==> config.mk <==
export PLATFORM = ihp-sg13g2
export DESIGN_NAME = coef_load_ctrl
export DESIGN_NICKNAME = d
export VERILOG_FILES = /design/src/rtl/fir_ctrl_pkg.sv /design/src/rtl/coef_index_counter.sv /design/src/rtl/coef_load_ctrl.sv
export SDC_FILE = /design/constraint.sdc
export NUM_CORES = 1
export LEC_CHECK = 0
export BUFFER_PORTS_ARGS = -buffer_cell sg13g2_buf_4
export CAP_MARGIN = 20
export CORE_AREA = 30 30 93 96
export CTS_CLUSTER_DIAMETER = 30
export DETAILED_ROUTE_END_ITERATION = 8
export DIE_AREA = 0 0 123 126
export GPL_ROUTABILITY_DRIVEN = 0
export PLACE_DENSITY_LB_ADDON = 0.3
export SLEW_MARGIN = 20
export SYNTH_ARGS = -nofsm -noshare
export SYNTH_HDL_FRONTEND = slang
export SYNTH_SLANG_ARGS = --single-unit
==> constraint.sdc <==
create_clock -name clk -period 1.55 [get_ports clk]
set_input_delay 0.155 -clock clk [delete_from_list [all_inputs] [get_ports clk]]
set_output_delay 0.155 -clock clk [all_outputs]
set_load 0.02 [all_outputs]
==> src/rtl/fir_ctrl_pkg.sv <==
// Shared constants and FSM encoding for the FIR coefficient loader, filter and ROM wrapper.
package fir_ctrl_pkg;

  localparam int FIR_NCOEF   = 62;
  localparam int FIR_COEF_AW = 7;
  localparam int FIR_BANK_W  = 1;
  localparam int FIR_DW      = 16;

  typedef enum logic [2:0] {
    ST_IDLE      = 3'b000,
    ST_SET_ADDR  = 3'b001,
    ST_READ_ROM  = 3'b010,
    ST_WRITE_RAM = 3'b011,
    ST_DEC       = 3'b100,
    ST_DONE      = 3'b101
  } ctrl_state_e;

endpackage

==> src/rtl/coef_index_counter.sv <==
// Loadable down-counter for the coefficient index; saturates at zero instead of wrapping.
module coef_index_counter #(
  parameter int AW = 7
) (
  input  logic          clk,
  input  logic          reset,
  input  logic          load_en,
  input  logic [AW-1:0] load_val,
  input  logic          dec_en,
  output logic [AW-1:0] count,
  output logic          is_zero
);

  logic [AW-1:0] count_r;

  // index register: load has priority over decrement
  always_ff @(posedge clk) begin
    if (!reset) begin
      count_r <= {AW{1'b0}};
    end else if (load_en) begin
      count_r <= load_val;
    end else if (dec_en && (count_r != {AW{1'b0}})) begin
      count_r <= count_r - {{(AW-1){1'b0}}, 1'b1};
    end else begin
      count_r <= count_r;
    end
  end

  assign count   = count_r;
  assign is_zero = (count_r == {AW{1'b0}});

endmodule

==> src/rtl/coef_load_ctrl.sv <==
// Copies one coefficient bank from ROM into the filter's coefficient RAM and gates
// the filter while the RAM contents are inconsistent; queues one request during a load.
module coef_load_ctrl
  import fir_ctrl_pkg::*;
#(
  parameter int NCOEF   = FIR_NCOEF,
  parameter int COEF_AW = FIR_COEF_AW,
  parameter int BANK_W  = FIR_BANK_W,
  parameter int DW      = FIR_DW
) (
  input  logic                      clk,
  input  logic                      reset,
  input  logic                      start_i,
  input  logic [BANK_W-1:0]         bank_i,
  input  logic                      sample_valid_i,
  output logic [BANK_W+COEF_AW-1:0] rom_addr_o,
  input  logic [DW-1:0]             rom_data_i,
  output logic [COEF_AW-1:0]        ram_addr_o,
  output logic [DW-1:0]             ram_data_o,
  output logic                      ram_wren_o,
  output logic                      filter_en_o,
  output logic                      busy_o,
  output logic                      done_o,
  output logic                      coef_valid_o,
  output logic [BANK_W-1:0]         active_bank_o
);

  localparam logic [COEF_AW-1:0] LAST_IDX = COEF_AW'(NCOEF - 1);

  ctrl_state_e         state_r, state_s;
  logic [BANK_W-1:0]   bank_r, pend_bank_r, active_bank_r;
  logic                pend_r, coef_valid_r;
  logic                idx_load_s, idx_dec_s, idx_zero_s;
  logic [COEF_AW-1:0]  idx_s;

  coef_index_counter #(.AW(COEF_AW)) u_idx (
    .clk      (clk),
    .reset    (reset),
    .load_en  (idx_load_s),
    .load_val (LAST_IDX),
    .dec_en   (idx_dec_s),
    .count    (idx_s),
    .is_zero  (idx_zero_s)
  );

  // next-state and index counter control
  always_comb begin
    state_s    = state_r;
    idx_load_s = 1'b0;
    idx_dec_s  = 1'b0;
    case (state_r)
      ST_IDLE: begin
        if (start_i) begin
          state_s    = ST_SET_ADDR;
          idx_load_s = 1'b1;
        end else begin
          state_s = ST_IDLE;
        end
      end
      ST_SET_ADDR:  state_s = ST_READ_ROM;
      ST_READ_ROM:  state_s = ST_WRITE_RAM;
      ST_WRITE_RAM: state_s = ST_DEC;
      ST_DEC: begin
        if (idx_zero_s) begin
          state_s = ST_DONE;
        end else begin
          idx_dec_s = 1'b1;
          state_s   = ST_SET_ADDR;
        end
      end
      ST_DONE: begin
        // a request arriving in DONE itself chains straight into the next load
        if (pend_r || start_i) begin
          state_s    = ST_SET_ADDR;
          idx_load_s = 1'b1;
        end else begin
          state_s = ST_IDLE;
        end
      end
      default: state_s = ST_IDLE;
    endcase
  end

  // state, bank, pending-request and validity registers
  always_ff @(posedge clk) begin
    if (!reset) begin
      state_r       <= ST_IDLE;
      bank_r        <= {BANK_W{1'b0}};
      pend_r        <= 1'b0;
      pend_bank_r   <= {BANK_W{1'b0}};
      coef_valid_r  <= 1'b0;
      active_bank_r <= {BANK_W{1'b0}};
    end else begin
      state_r <= state_s;
      case (state_r)
        ST_IDLE: begin
          if (start_i) begin
            bank_r       <= bank_i;
            coef_valid_r <= 1'b0;
          end
        end
        ST_DONE: begin
          active_bank_r <= bank_r;
          if (pend_r) begin
            bank_r       <= pend_bank_r;
            pend_r       <= start_i;
            pend_bank_r  <= start_i ? bank_i : pend_bank_r;
            coef_valid_r <= 1'b0;
          end else if (start_i) begin
            bank_r       <= bank_i;
            coef_valid_r <= 1'b0;
          end else begin
            coef_valid_r <= 1'b1;
          end
        end
        default: begin
          if (start_i) begin
            pend_r      <= 1'b1;
            pend_bank_r <= bank_i;
          end
        end
      endcase
    end
  end

  // output decode from registered state; buses are forced to zero outside their window
  always_comb begin
    busy_o        = (state_r != ST_IDLE);
    done_o        = (state_r == ST_DONE);
    ram_wren_o    = (state_r == ST_WRITE_RAM);
    filter_en_o   = sample_valid_i & coef_valid_r & (state_r == ST_IDLE);
    coef_valid_o  = coef_valid_r;
    active_bank_o = active_bank_r;
    if ((state_r == ST_SET_ADDR) || (state_r == ST_READ_ROM)) begin
      rom_addr_o = {bank_r, idx_s};
    end else begin
      rom_addr_o = {(BANK_W+COEF_AW){1'b0}};
    end
    if (state_r == ST_WRITE_RAM) begin
      ram_addr_o = idx_s;
      ram_data_o = rom_data_i;
    end else begin
      ram_addr_o = {COEF_AW{1'b0}};
      ram_data_o = {DW{1'b0}};
    end
  end

endmodule

==> reports/metrics.yaml, run 1 <==
utilization: 0.7109
drive_gt1_frac: 0.3028
status: "complete, no violations"
r2r_setup_slack_ps: 410
numCtsBuffers: 5
yosys.area.top_type_share: 0.3861
clock_skew_ps: 8.078
wl_per_cell_um: 26.39
wl_metal2_um: 2567
setup_violations: 0
antenna_left: 0
cp_max_fo: 8
antenna_cells: 0
grt.total_usage: 0.05283
num_vias: 1190
taps: 0
p_leak_nw: 93.82
p_total_mw: 1.132
die_w_um: 123
avgSynthCellArea_um2: 13.60
grt_max_degree: 9
dpl-instance-area_um2: 2796
crit_slowest_cell: "xnor2_1"
worst_slew_margin_rel: 0.8981
drtPass1Iterations: 4
critPathLaunchType: "flop"
drt_first_iter_violations: 51
numClockSinks: 15
synth_area_um2: 1903
rows: 17
fp.coreArea_um2: 4010
seq_area_frac_synth: 0.3861
wl_metal4_um: 83
cp.required_ps: 1390
drv_fanout: 0
worstMarginPinSlew_ps: 255.5
h-tree-depth: 2
hold_violations: 0
fmaxAchievable_mhz: 728.6
power_density_nw_per_um2: 397.2
finalNetCount: 240
dp_cells: 212
avgViaCountPerCell: 5.459
cts_buffer_depth: 2
drcViolationCount: 0
peakVddDrop_mv: 3.631
clk_latency_ps: 190
num_io_pins: 58
stdcell_count: 218
cts_tree: "done"
metal3_length_um: 3102
die_area_um2: 15500
synth_top_cell_by_area: "dfrbpq_1"
arrival_ps: 1220
totalWireLength_um: 5753
synth-seq-cells: 15
max-cap-violations: 0
grt_pass1_wl_um: 8748
period_share: 0.8855
pre_cts_slack_ps: 317.0
grt_pass1_vias: 1223
synthCells: 140
ys_warn_count: 1
antenna_found_initial: 0
synth_cell_types: 30
hold_class: "input pin to flop"
cpPeakStageDelay_ps: 210
synthTopCellsByArea: "dfrbpq_1, and2_1, nor3_1"
holdWs_ps: 149.7
drv_slew: 0
cts-root-buf: "buf_2"
critPathKind: "flop to output port"
highest_layer: "Metal4"
dieHeight_um: 126
clk_pin_slew_worst_paths_ps: 50
portBuffers: 57
crit_chain: "buf_1, xnor2_1, nor2_1, and2_1, buf_4"
finalCriticalPeriod_ps: 1373
crit_path_end_kind: "output port"
start_util: 0.4747
grt_setup_unrepaired: "no"
gr-total-overflow: 0
fin_area_um2: 2850
fin_setup_tns_ps: 0
postCtsSetupBuffers: 0
area_delta_synth_final_pct: 49.76
hpwl_um: 4961
layout_setup_ws_ps: 177.4
==> registers in the layout (all words and copies together) (netlist names) <==
signal / flops
active_bank_o: 1
bank_r: 1
coef_valid_o: 1
pend_bank_r: 1
pend_r: 1
state_r: 3
u_idx.count: 7
==> path summary, 6_finish.rpt <==
path                 start        endpoint  cells past startpoint
max             state_r[1]   rom_addr_o[4]                      5
min                 bank_i     pend_bank_r                      3
max reg2reg     state_r[0]  u_idx.count[4]                      5
min reg2reg  active_bank_o   active_bank_o                      2
==> kinds of logic after synthesis <==
family | count (synthesis) | synth area share
flip-flops | 15 | 0.3861
buffers and inverters | 17 | 0.07817
XOR/XNOR | 2 | 0.01525
AND/OR/NAND/NOR | 86 | 0.4137
multiplexers | 1 | 0.009533
AO/OA/AOI/OAI | 18 | 0.09340
other | 1 | 0.003813
==> area by class of cell <==
type / count / area [um2]
inverters: 10 / 54.43
multi-input cells: 107 / 1016
clock buffers: 5 / 45.36
tie cells: 15 / 108.9
fillers: 199 / 1159
clock inverters: 1 / 5.443
flip-flops and latches: 15 / 734.8
repair buffers: 65 / 885.4
==> cells in the mapped netlist (all sizes together) <==
master,instances
or2,1
dfrbpq,15
inv,10
and2,25
or3,1
or4,2
nand2b,1
and3,2
nor2b,5
nand3b,1
o21ai,7
nor2,9
buf,7
a22oi,1
tiehi,1
nand2,10
mux2,1
nand4,4
a21oi,8
nor3,13
nand3,11
a21o,2
nor4,1
xnor2,2
==> metal layers <==
| metal | global-route usage | vias up |
|---|---|---|
| Metal5 | 0 | - |
| Metal4 | 0 | 0 |
| Metal3 | 0.09725 | 22 |
| Metal2 | 0.1159 | 542 |
| Metal1 | - | 626 |
==> repair_timing <==
action | in CTS | in global routing
hold buffers | 0 | 0
setup endpoints to repair | 0 | 9
gates resized for setup | 0 | 1
==> cells in the final DEF (no fill, tap or decap), types with 2 or more instances in the layout <==
master | netlist | final
buf_4 | 1 | 57
and2_1 | 25 | 25
dfrbpq_1 | 15 | 15
tiehi | 1 | 15
nor3_1 | 13 | 13
inv_1 | 10 | 11
nand3_1 | 11 | 11
nand2_1 | 9 | 9
nor2_1 | 9 | 8
buf_1 | 2 | 8
o21ai_1 | 7 | 7
a21oi_1 | 7 | 7
buf_2 | 2 | 5
nor2b_1 | 4 | 4
nand4_1 | 4 | 4
xnor2_1 | 2 | 2
and3_1 | 2 | 2
or4_1 | 2 | 2
a21o_1 | 2 | 2
==> report_power, final <==
group / switching (mW) / internal, mW
Clock: 0.0911 / 0.0657
Sequential: 0.0360 / 0.590
Combinational: 0.198 / 0.151
Total: 0.325 / 0.807
==> worst max-delay path, delay by kind of cell, from the launching register on <==
kind,cells,cell delay (ps)
buf+inv,2,270
simple gates,2,350
flops,1,200
xor+xnor,1,210
Note: power is estimated with default switching activity, not from simulation.
==> run 2, diff against run 1 <==
ABC_AREA = 1   (was default)
==> run 2 against run 1 <==
Net effect: count of clock-buffer cells in the layout unchanged; clock power barely moved; global-route usage decreased by 0.59 points; maximum frequency grew 7.7%; critical path depth grew 1; flip-flop and latch count did not move; sequential power shrank 7.7%; critical path type unchanged; critical endpoint is now rom_addr_o[3]; largest power group unchanged.
==> reports/metrics.yaml, run 2 <==
synth_cell_types: 18  # -40%
drtPass1Iterations: 4  # unchanged
synthFlopType: "dfrbpq_1"
hpwl_um: 4661  # -6.0%
switchingPower_mw: 0.2332  # -28%
numClockSinks: 15  # unchanged
worstMarginPinSlew_ps: 254.2  # -1.237 ps
worst_slew_margin_rel: 0.8986  # about the same
r2r_end: "u_idx.count[2]"
drv_slew: 0  # unchanged
avgViaCountPerCell: 5.000  # -8.4%
p_clk_frac: 0.163  # +0.024
cts_buffer_depth: 2  # unchanged
cp.required_ps: 1390  # about the same
synthXorXnorAreaFrac: 0  # -0.01525
nFillCells: 216  # +8.5%
max-cap-violations: 0  # unchanged
synthSimpleGateAreaFrac: 0.3934  # -0.02033
die_w_um: 123  # unchanged
ys_warn_count: 1  # unchanged
critPathLaunchType: "flop"
final_cell_mix: "buf_4, nor2_1, inv_1, nor2b_1"
pwr-share-comb: 0.236  # -0.072
wl_per_cell_um: 23.93  # -9.3%
crit_chain: "inv_1, nor3_1, a21oi_1, buf_1, nor2_1, buf_4"
stdcell_count: 222  # +1.8%
start_util: 0.4394  # -0.03529
avgSynthCellArea_um2: 12.41  # -8.7%
drt_first_iter_violations: 39  # -24%
hold_depth: 3  # unchanged
synth_comb_area_leader: "simple AND/OR/NAND/NOR gates"
rows: 17  # unchanged
cts_tree: "done"
gr-total-overflow: 0  # unchanged
largest_reg_flops: 7  # unchanged
cts_hold_buf: 0  # unchanged
cts-resized-gates: 0  # unchanged
dieHeight_um: 126  # unchanged
power_frac_seq: 0.602  # +0.049
fin_setup_tns_ps: 0  # unchanged
worstHoldStart: "reset"
fmaxAchievable_mhz: 784.7  # +7.7%
grt_pass1_wl_um: 7812  # -11%
period_share: 0.8222  # -0.06331
hold_end: "active_bank_o"
hold_violations: 0  # unchanged
setup_violations: 0  # unchanged
fp.coreArea_um2: 4010  # unchanged
drive_gt1_frac: 0.3108  # +0.008059
peakVddDrop_mv: 3.455  # -4.8%
seq_area_frac_synth: 0.4171  # +0.03101
synth-seq-cells: 15  # unchanged
timing.rr.start: "u_idx.count[1]"
critPathKind: "flop to output port"
cts-root-buf: "buf_2"
grt_pass1_vias: 1076  # -12%
antenna_left: 0  # unchanged
h-tree-depth: 2  # unchanged
p_leak_nw: 97.22  # +3.6%
grt.total_usage: 0.04690  # -0.005927
area_delta_synth_final_pct: 56.85
netSwitchingFraction: 0.2426  # -0.04427
clock_skew_ps: 6.748  # -1.330 ps
hold_class: "input pin to flop"
drv_fanout: 0  # unchanged
die_area_um2: 15500  # unchanged
grt_setup_unrepaired: "no"
totalWireLength_um: 5312  # -7.7%
synthTopCellsByArea: "dfrbpq_1, nor2b_1, nor2_1"
rr_worst_depth: 7  # +2
synth_top_cell_by_area: "dfrbpq_1"
power_density_nw_per_um2: 347.8  # -12%
taps: 0  # unchanged
clk_latency_ps: 190  # about the same
postCtsSetupBuffers: 0  # unchanged
crit_slowest_cell: "dfrbpq_1"
synth_area_um2: 1762  # -7.4%
cp_max_fo: 8  # unchanged
dp_cells: 216  # +1.9%
synthMuxAreaShare: 0  # -0.009533
portBuffers: 57  # unchanged
yosysMostFrequentCell: "nor2_1"
yosys.area.top_type_share: 0.4171  # +0.03101
antenna_found_initial: 0  # unchanged
antenna_cells: 0  # unchanged
synth_compound_area_frac: 0.1061  # +0.01267
synthTopCellsByCount: "nor2_1, nor2b_1, inv_1"
numCtsBuffers: 5  # unchanged
crit_path_end_kind: "output port"
arrival_ps: 1120  # -100 ps
finalCriticalPeriod_ps: 1274  # -98.13 ps
status: "complete, no violations"
drcViolationCount: 0  # unchanged
finalNetCount: 244  # +1.7%
cellInternalPower_mw: 0.7278  # -9.8%
synthCells: 142  # +1.4%
num_vias: 1110  # -6.7%
cpPeakStageDelay_ps: 220  # about the same
grt_max_degree: 9  # unchanged
r2r_setup_slack_ps: 350  # -60 ps
utilization: 0.6891  # -0.02172
final_common_cell: "buf_4"
clk_pin_slew_worst_paths_ps: 50  # about the same
num_io_pins: 58  # unchanged
[run 2: kinds of logic after synthesis]
kind of cell           after synthesis
AOI/OAI and AO/OA                   20
buffers and inverters               24
DFF                                 15
other                                1
and+or+nand+nor                     82
[run 2: cell type report]
class	count	area (um2)	area share
clock buffer	5	45.36	0.01641
sequential	15	734.8	0.2659
timing repair buffer	62	863.7	0.3125
tie	15	108.9	0.03940
clock inverter	1	5.443	0.001970
inverter	22	125.2	0.04531
multi-input combinational	102	880.0	0.3185
[run 2: power by group through the flow]
stage	logic (mW)	registers (mW)	clock network (mW)
finish	0.226	0.578	0.156
global route	0.248	0.580	0.175
CTS	0.227	0.578	0.160
detailed placement	0.226	0.585	0
global placement	0.220	0.584	0
floorplan	0.127	0.582	0
[run 2: worst max path at each step]
stage          cells after the start  slack (ps)             end            from
2_1_floorplan                      5         400  ram_data_o[10]      state_r[0]
4_1_cts                            6         270   rom_addr_o[3]      state_r[1]
5_1_grt                            6         140   rom_addr_o[3]      state_r[1]
6_report                           6         280   rom_addr_o[3]      state_r[1]
3_3_place_gp                       8         410  u_idx.count[0]  u_idx.count[1]
3_5_place_dp                       7         380  u_idx.count[2]  u_idx.count[1]
[run 2: routing by layer]
metal / routed length, um / vias to the layer above / GRT usage / share of wire
Metal5: 0 / - / 0 / 0
Metal4: 111 / 0 / 0 / 0.021
Metal3: 2490 / 29 / 0.07789 / 0.47
Metal2: 2711 / 473 / 0.1141 / 0.51
Metal1: - / 608 / - / -
[run 2: worst max-delay path, delay by kind of cell (launching register included)]
family / cells / cell delay [ps]
buf+inv: 3 / 390
flops: 1 / 220
simple gates: 2 / 250
compound gates: 1 / 80
[run 2: metrics by stage]
stage / power, mW / setup slack, ps / hold WS (ps) / area [um2]
floorplan: 0.7092 / 395.8 / 239.3 / 1863
global placement: 0.8044 / 408.2 / 280.4 / 2713
detailed placement: 0.8117 / 383.5 / 284.1 / 2713
CTS: 0.9655 / 266.1 / 133.0 / 2763
global route: 1.003 / 143.0 / 129.4 / 2763
finish: 0.9611 / 275.6 / 140.1 / 2763
==> run 3, diff against run 2 <==
ABC_AREA = 0   (was 1)
CORE_AREA = default   (was 30 30 93 96)
CORE_MARGIN = 30   (was default)
CORE_UTILIZATION = 43   (was default)
DIE_AREA = default   (was 0 0 123 126)
clock period = 1 ns   (was 1.55 ns; I/O delays follow)
==> run 3 against run 2 <==
Net effect: the flow now finishes with violations (negative setup slack); critical path depth is 1 higher; power grew 110%; hold slack got worse by 49 ps; clock power is 55% higher; sequential power is 68% higher; largest power group unchanged; highest routed layer unchanged.
==> reports/metrics.yaml, run 3 (synthesis gave the netlist of run 1 again) <==
endpoint: "u_idx.count[6]"
drv_slew: 0  # unchanged
max-cap-violations: 0  # unchanged
largest_reg_flops: 7  # unchanged
antenna_left: 0  # unchanged
crit_path_end_kind: "flop"
drtPass1Iterations: 4  # unchanged
antenna_found_initial: 0  # unchanged
arrival_ps: 1150  # +30 ps
start_util: 0.4471  # +0.007778
critPathKind: "flop to flop"
multiInputGateArea_um2: 1136  # +29%
cts_buffer_depth: 2  # unchanged
utilization: 0.8440  # +0.1549
rows: 17  # unchanged
worstMarginPinSlew_ps: 237.5  # -16.75 ps
drive_gt1_frac: 0.4672  # +0.1564
p_leak_nw: 90.66  # -6.7%
rr_worst_depth: 7  # unchanged
totalWireLength_um: 7178  # +35%
hpwl_um: 5212  # +12%
finalNetCount: 266  # +9.0%
grt_pass1_vias: 1296  # +20%
cts_hold_buf: 0  # unchanged
pre_cts_slack_ps: -44.45  # -427.9 ps
wl_metal4_um: 462  # +320%
seqCellArea_um2: 740.3  # +0.74%
h-tree-depth: 2  # unchanged
status: "finished with violations"
portBuffers: 57  # unchanged
cts-root-buf: "buf_2"
grt_max_degree: 9  # unchanged
violations: "negative setup slack"
finalCriticalPeriod_ps: 1080
r2r_setup_slack_ps: -80  # -430 ps
dp_cells: 225  # +4.2%
grt_setup_unrepaired: "yes"
hold_violations: 0  # unchanged
num_vias: 1396  # +26%
gr-total-overflow: 0  # unchanged
fin_area_um2: 3593  # +30%
antenna_cells: 0  # unchanged
taps: 0  # unchanged
die_w_um: 126.5  # +2.9%
cts_tree: "done"
layout_setup_ws_ps: -79.70  # -355.3 ps
grt.total_usage: 0.05641  # +0.009505
die_area_um2: 16010  # +3.3%
final_common_cell: "buf_4"
wl_metal2_um: 3238  # +19%
r2r_end: "u_idx.count[6]"
avgViaCountPerCell: 5.721  # +14%
peakVddDrop_mv: 5.068  # +47%
clk_pin_slew_worst_paths_ps: 50  # about the same
period_share: 1.080
power_density_nw_per_um2: 571.3  # +64%
holdWs_ps: 91.28  # -48.80 ps
metal3_length_um: 3477  # +40%
setup_violations: 35  # +35
clk_latency_ps: 190  # about the same
timing.rr.start: "state_r[1]"
fp.coreArea_um2: 4257  # +6.2%
startpoint: "state_r[1]"
fmaxAchievable_mhz: 926.2
critPathLaunchType: "flop"
drt_first_iter_violations: 61  # +56%
numCtsBuffers: 5  # unchanged
cp.required_ps: 1080  # -310 ps
clock_skew_ps: 7.414  # +0.6660 ps
drcViolationCount: 0  # unchanged
numClockSinks: 15  # unchanged
final_cell_mix: "buf_4, buf_8, and2_1, tiehi, buf_1"
wl_per_cell_um: 29.42  # +23%
dpl-instance-area_um2: 2894  # +6.7%
num_io_pins: 58  # unchanged
drv_fanout: 0  # unchanged
dieHeight_um: 126.5  # +0.42%
stdcell_count: 244  # +9.9%
worst_slew_margin_rel: 0.9053  # +0.006678
nFillCells: 141  # -35%
area_delta_synth_final_pct: 88.75
grt_pass1_wl_um: 9547  # +22%
hold_class: "input pin to flop"
cp_max_fo: 4  # -4
-- run 3: changes by cell type in the layout (fill, tap and decap cells not counted), moves of 11 or more --
cell | previous run | this run
and2_1 | 0 | 20
inv_1 | 20 | 9
nor2_1 | 23 | 5
buf_4 | 57 | 34
nor2b_1 | 20 | 3
buf_8 | 0 | 33
-- run 3: how the worst min path moves through the flow --
| stage | depth (start not counted) | slack (ps) | from | to |
|---|---|---|---|---|
| after floorplan | 2 | 210 | bank_i | pend_bank_r |
| after global placement | 3 | 290 | bank_i | pend_bank_r |
| after detailed placement | 3 | 280 | reset | bank_r |
| after CTS | 3 | 90 | reset | bank_r |
| after global routing | 3 | 80 | reset | u_idx.count[1] |
| final | 3 | 90 | reset | u_idx.count[1] |
-- run 3: timing repair --
item | 4_1_cts | 5_1_grt
pin swaps | 18 | 13
hold endpoints to repair | 0 | 0
resized for setup | 41 | 40
setup endpoints to repair | 41 | 47
setup buffers | 9 | 6
-- run 3: routing by layer --
metal / track usage / part of all wire / vias to the layer above
Metal4: 0 / 0.064 / 0
Metal3: 0.1001 / 0.48 / 80
Metal1: - / - / 677
Metal5: 0 / 0 / -
Metal2: 0.1283 / 0.45 / 639
-- run 3: worst max-delay path, cell delays in order, from the launching register on --
cell	delay, ps
dfrbpq_2	210
buf_1	70
buf_2	80
nor2b_2	90
buf_1	100
nand4_1	170
o21ai_1	200
nor2_2	60
-- run 3: final cells by class --
cell class                 count  share of cell area
clock inverter                 1            0.001515
inverter                      10             0.01616
multi-input combinational    107              0.3162
timing repair buffer          91              0.4172
clock buffer                   5             0.01263
sequential                    15              0.2061
tie                           15             0.03030
-- run 3: metrics by stage --
step | setup TNS [ps] | total power [mW]
after floorplan | 0 | 1.303
after global placement | 0 | 1.539
after detailed placement | -119.8 | 1.568
after CTS | -257.3 | 1.913
after global routing | -3381 | 2.143
final | -1261 | 2.052
-- run 3: power breakdown --
group	internal (mW)	switching [mW]	total, mW
sequential	0.919	0.0535	0.972
clock	0.102	0.141	0.242
combinational	0.423	0.414	0.837
total	1.44	0.608	2.05
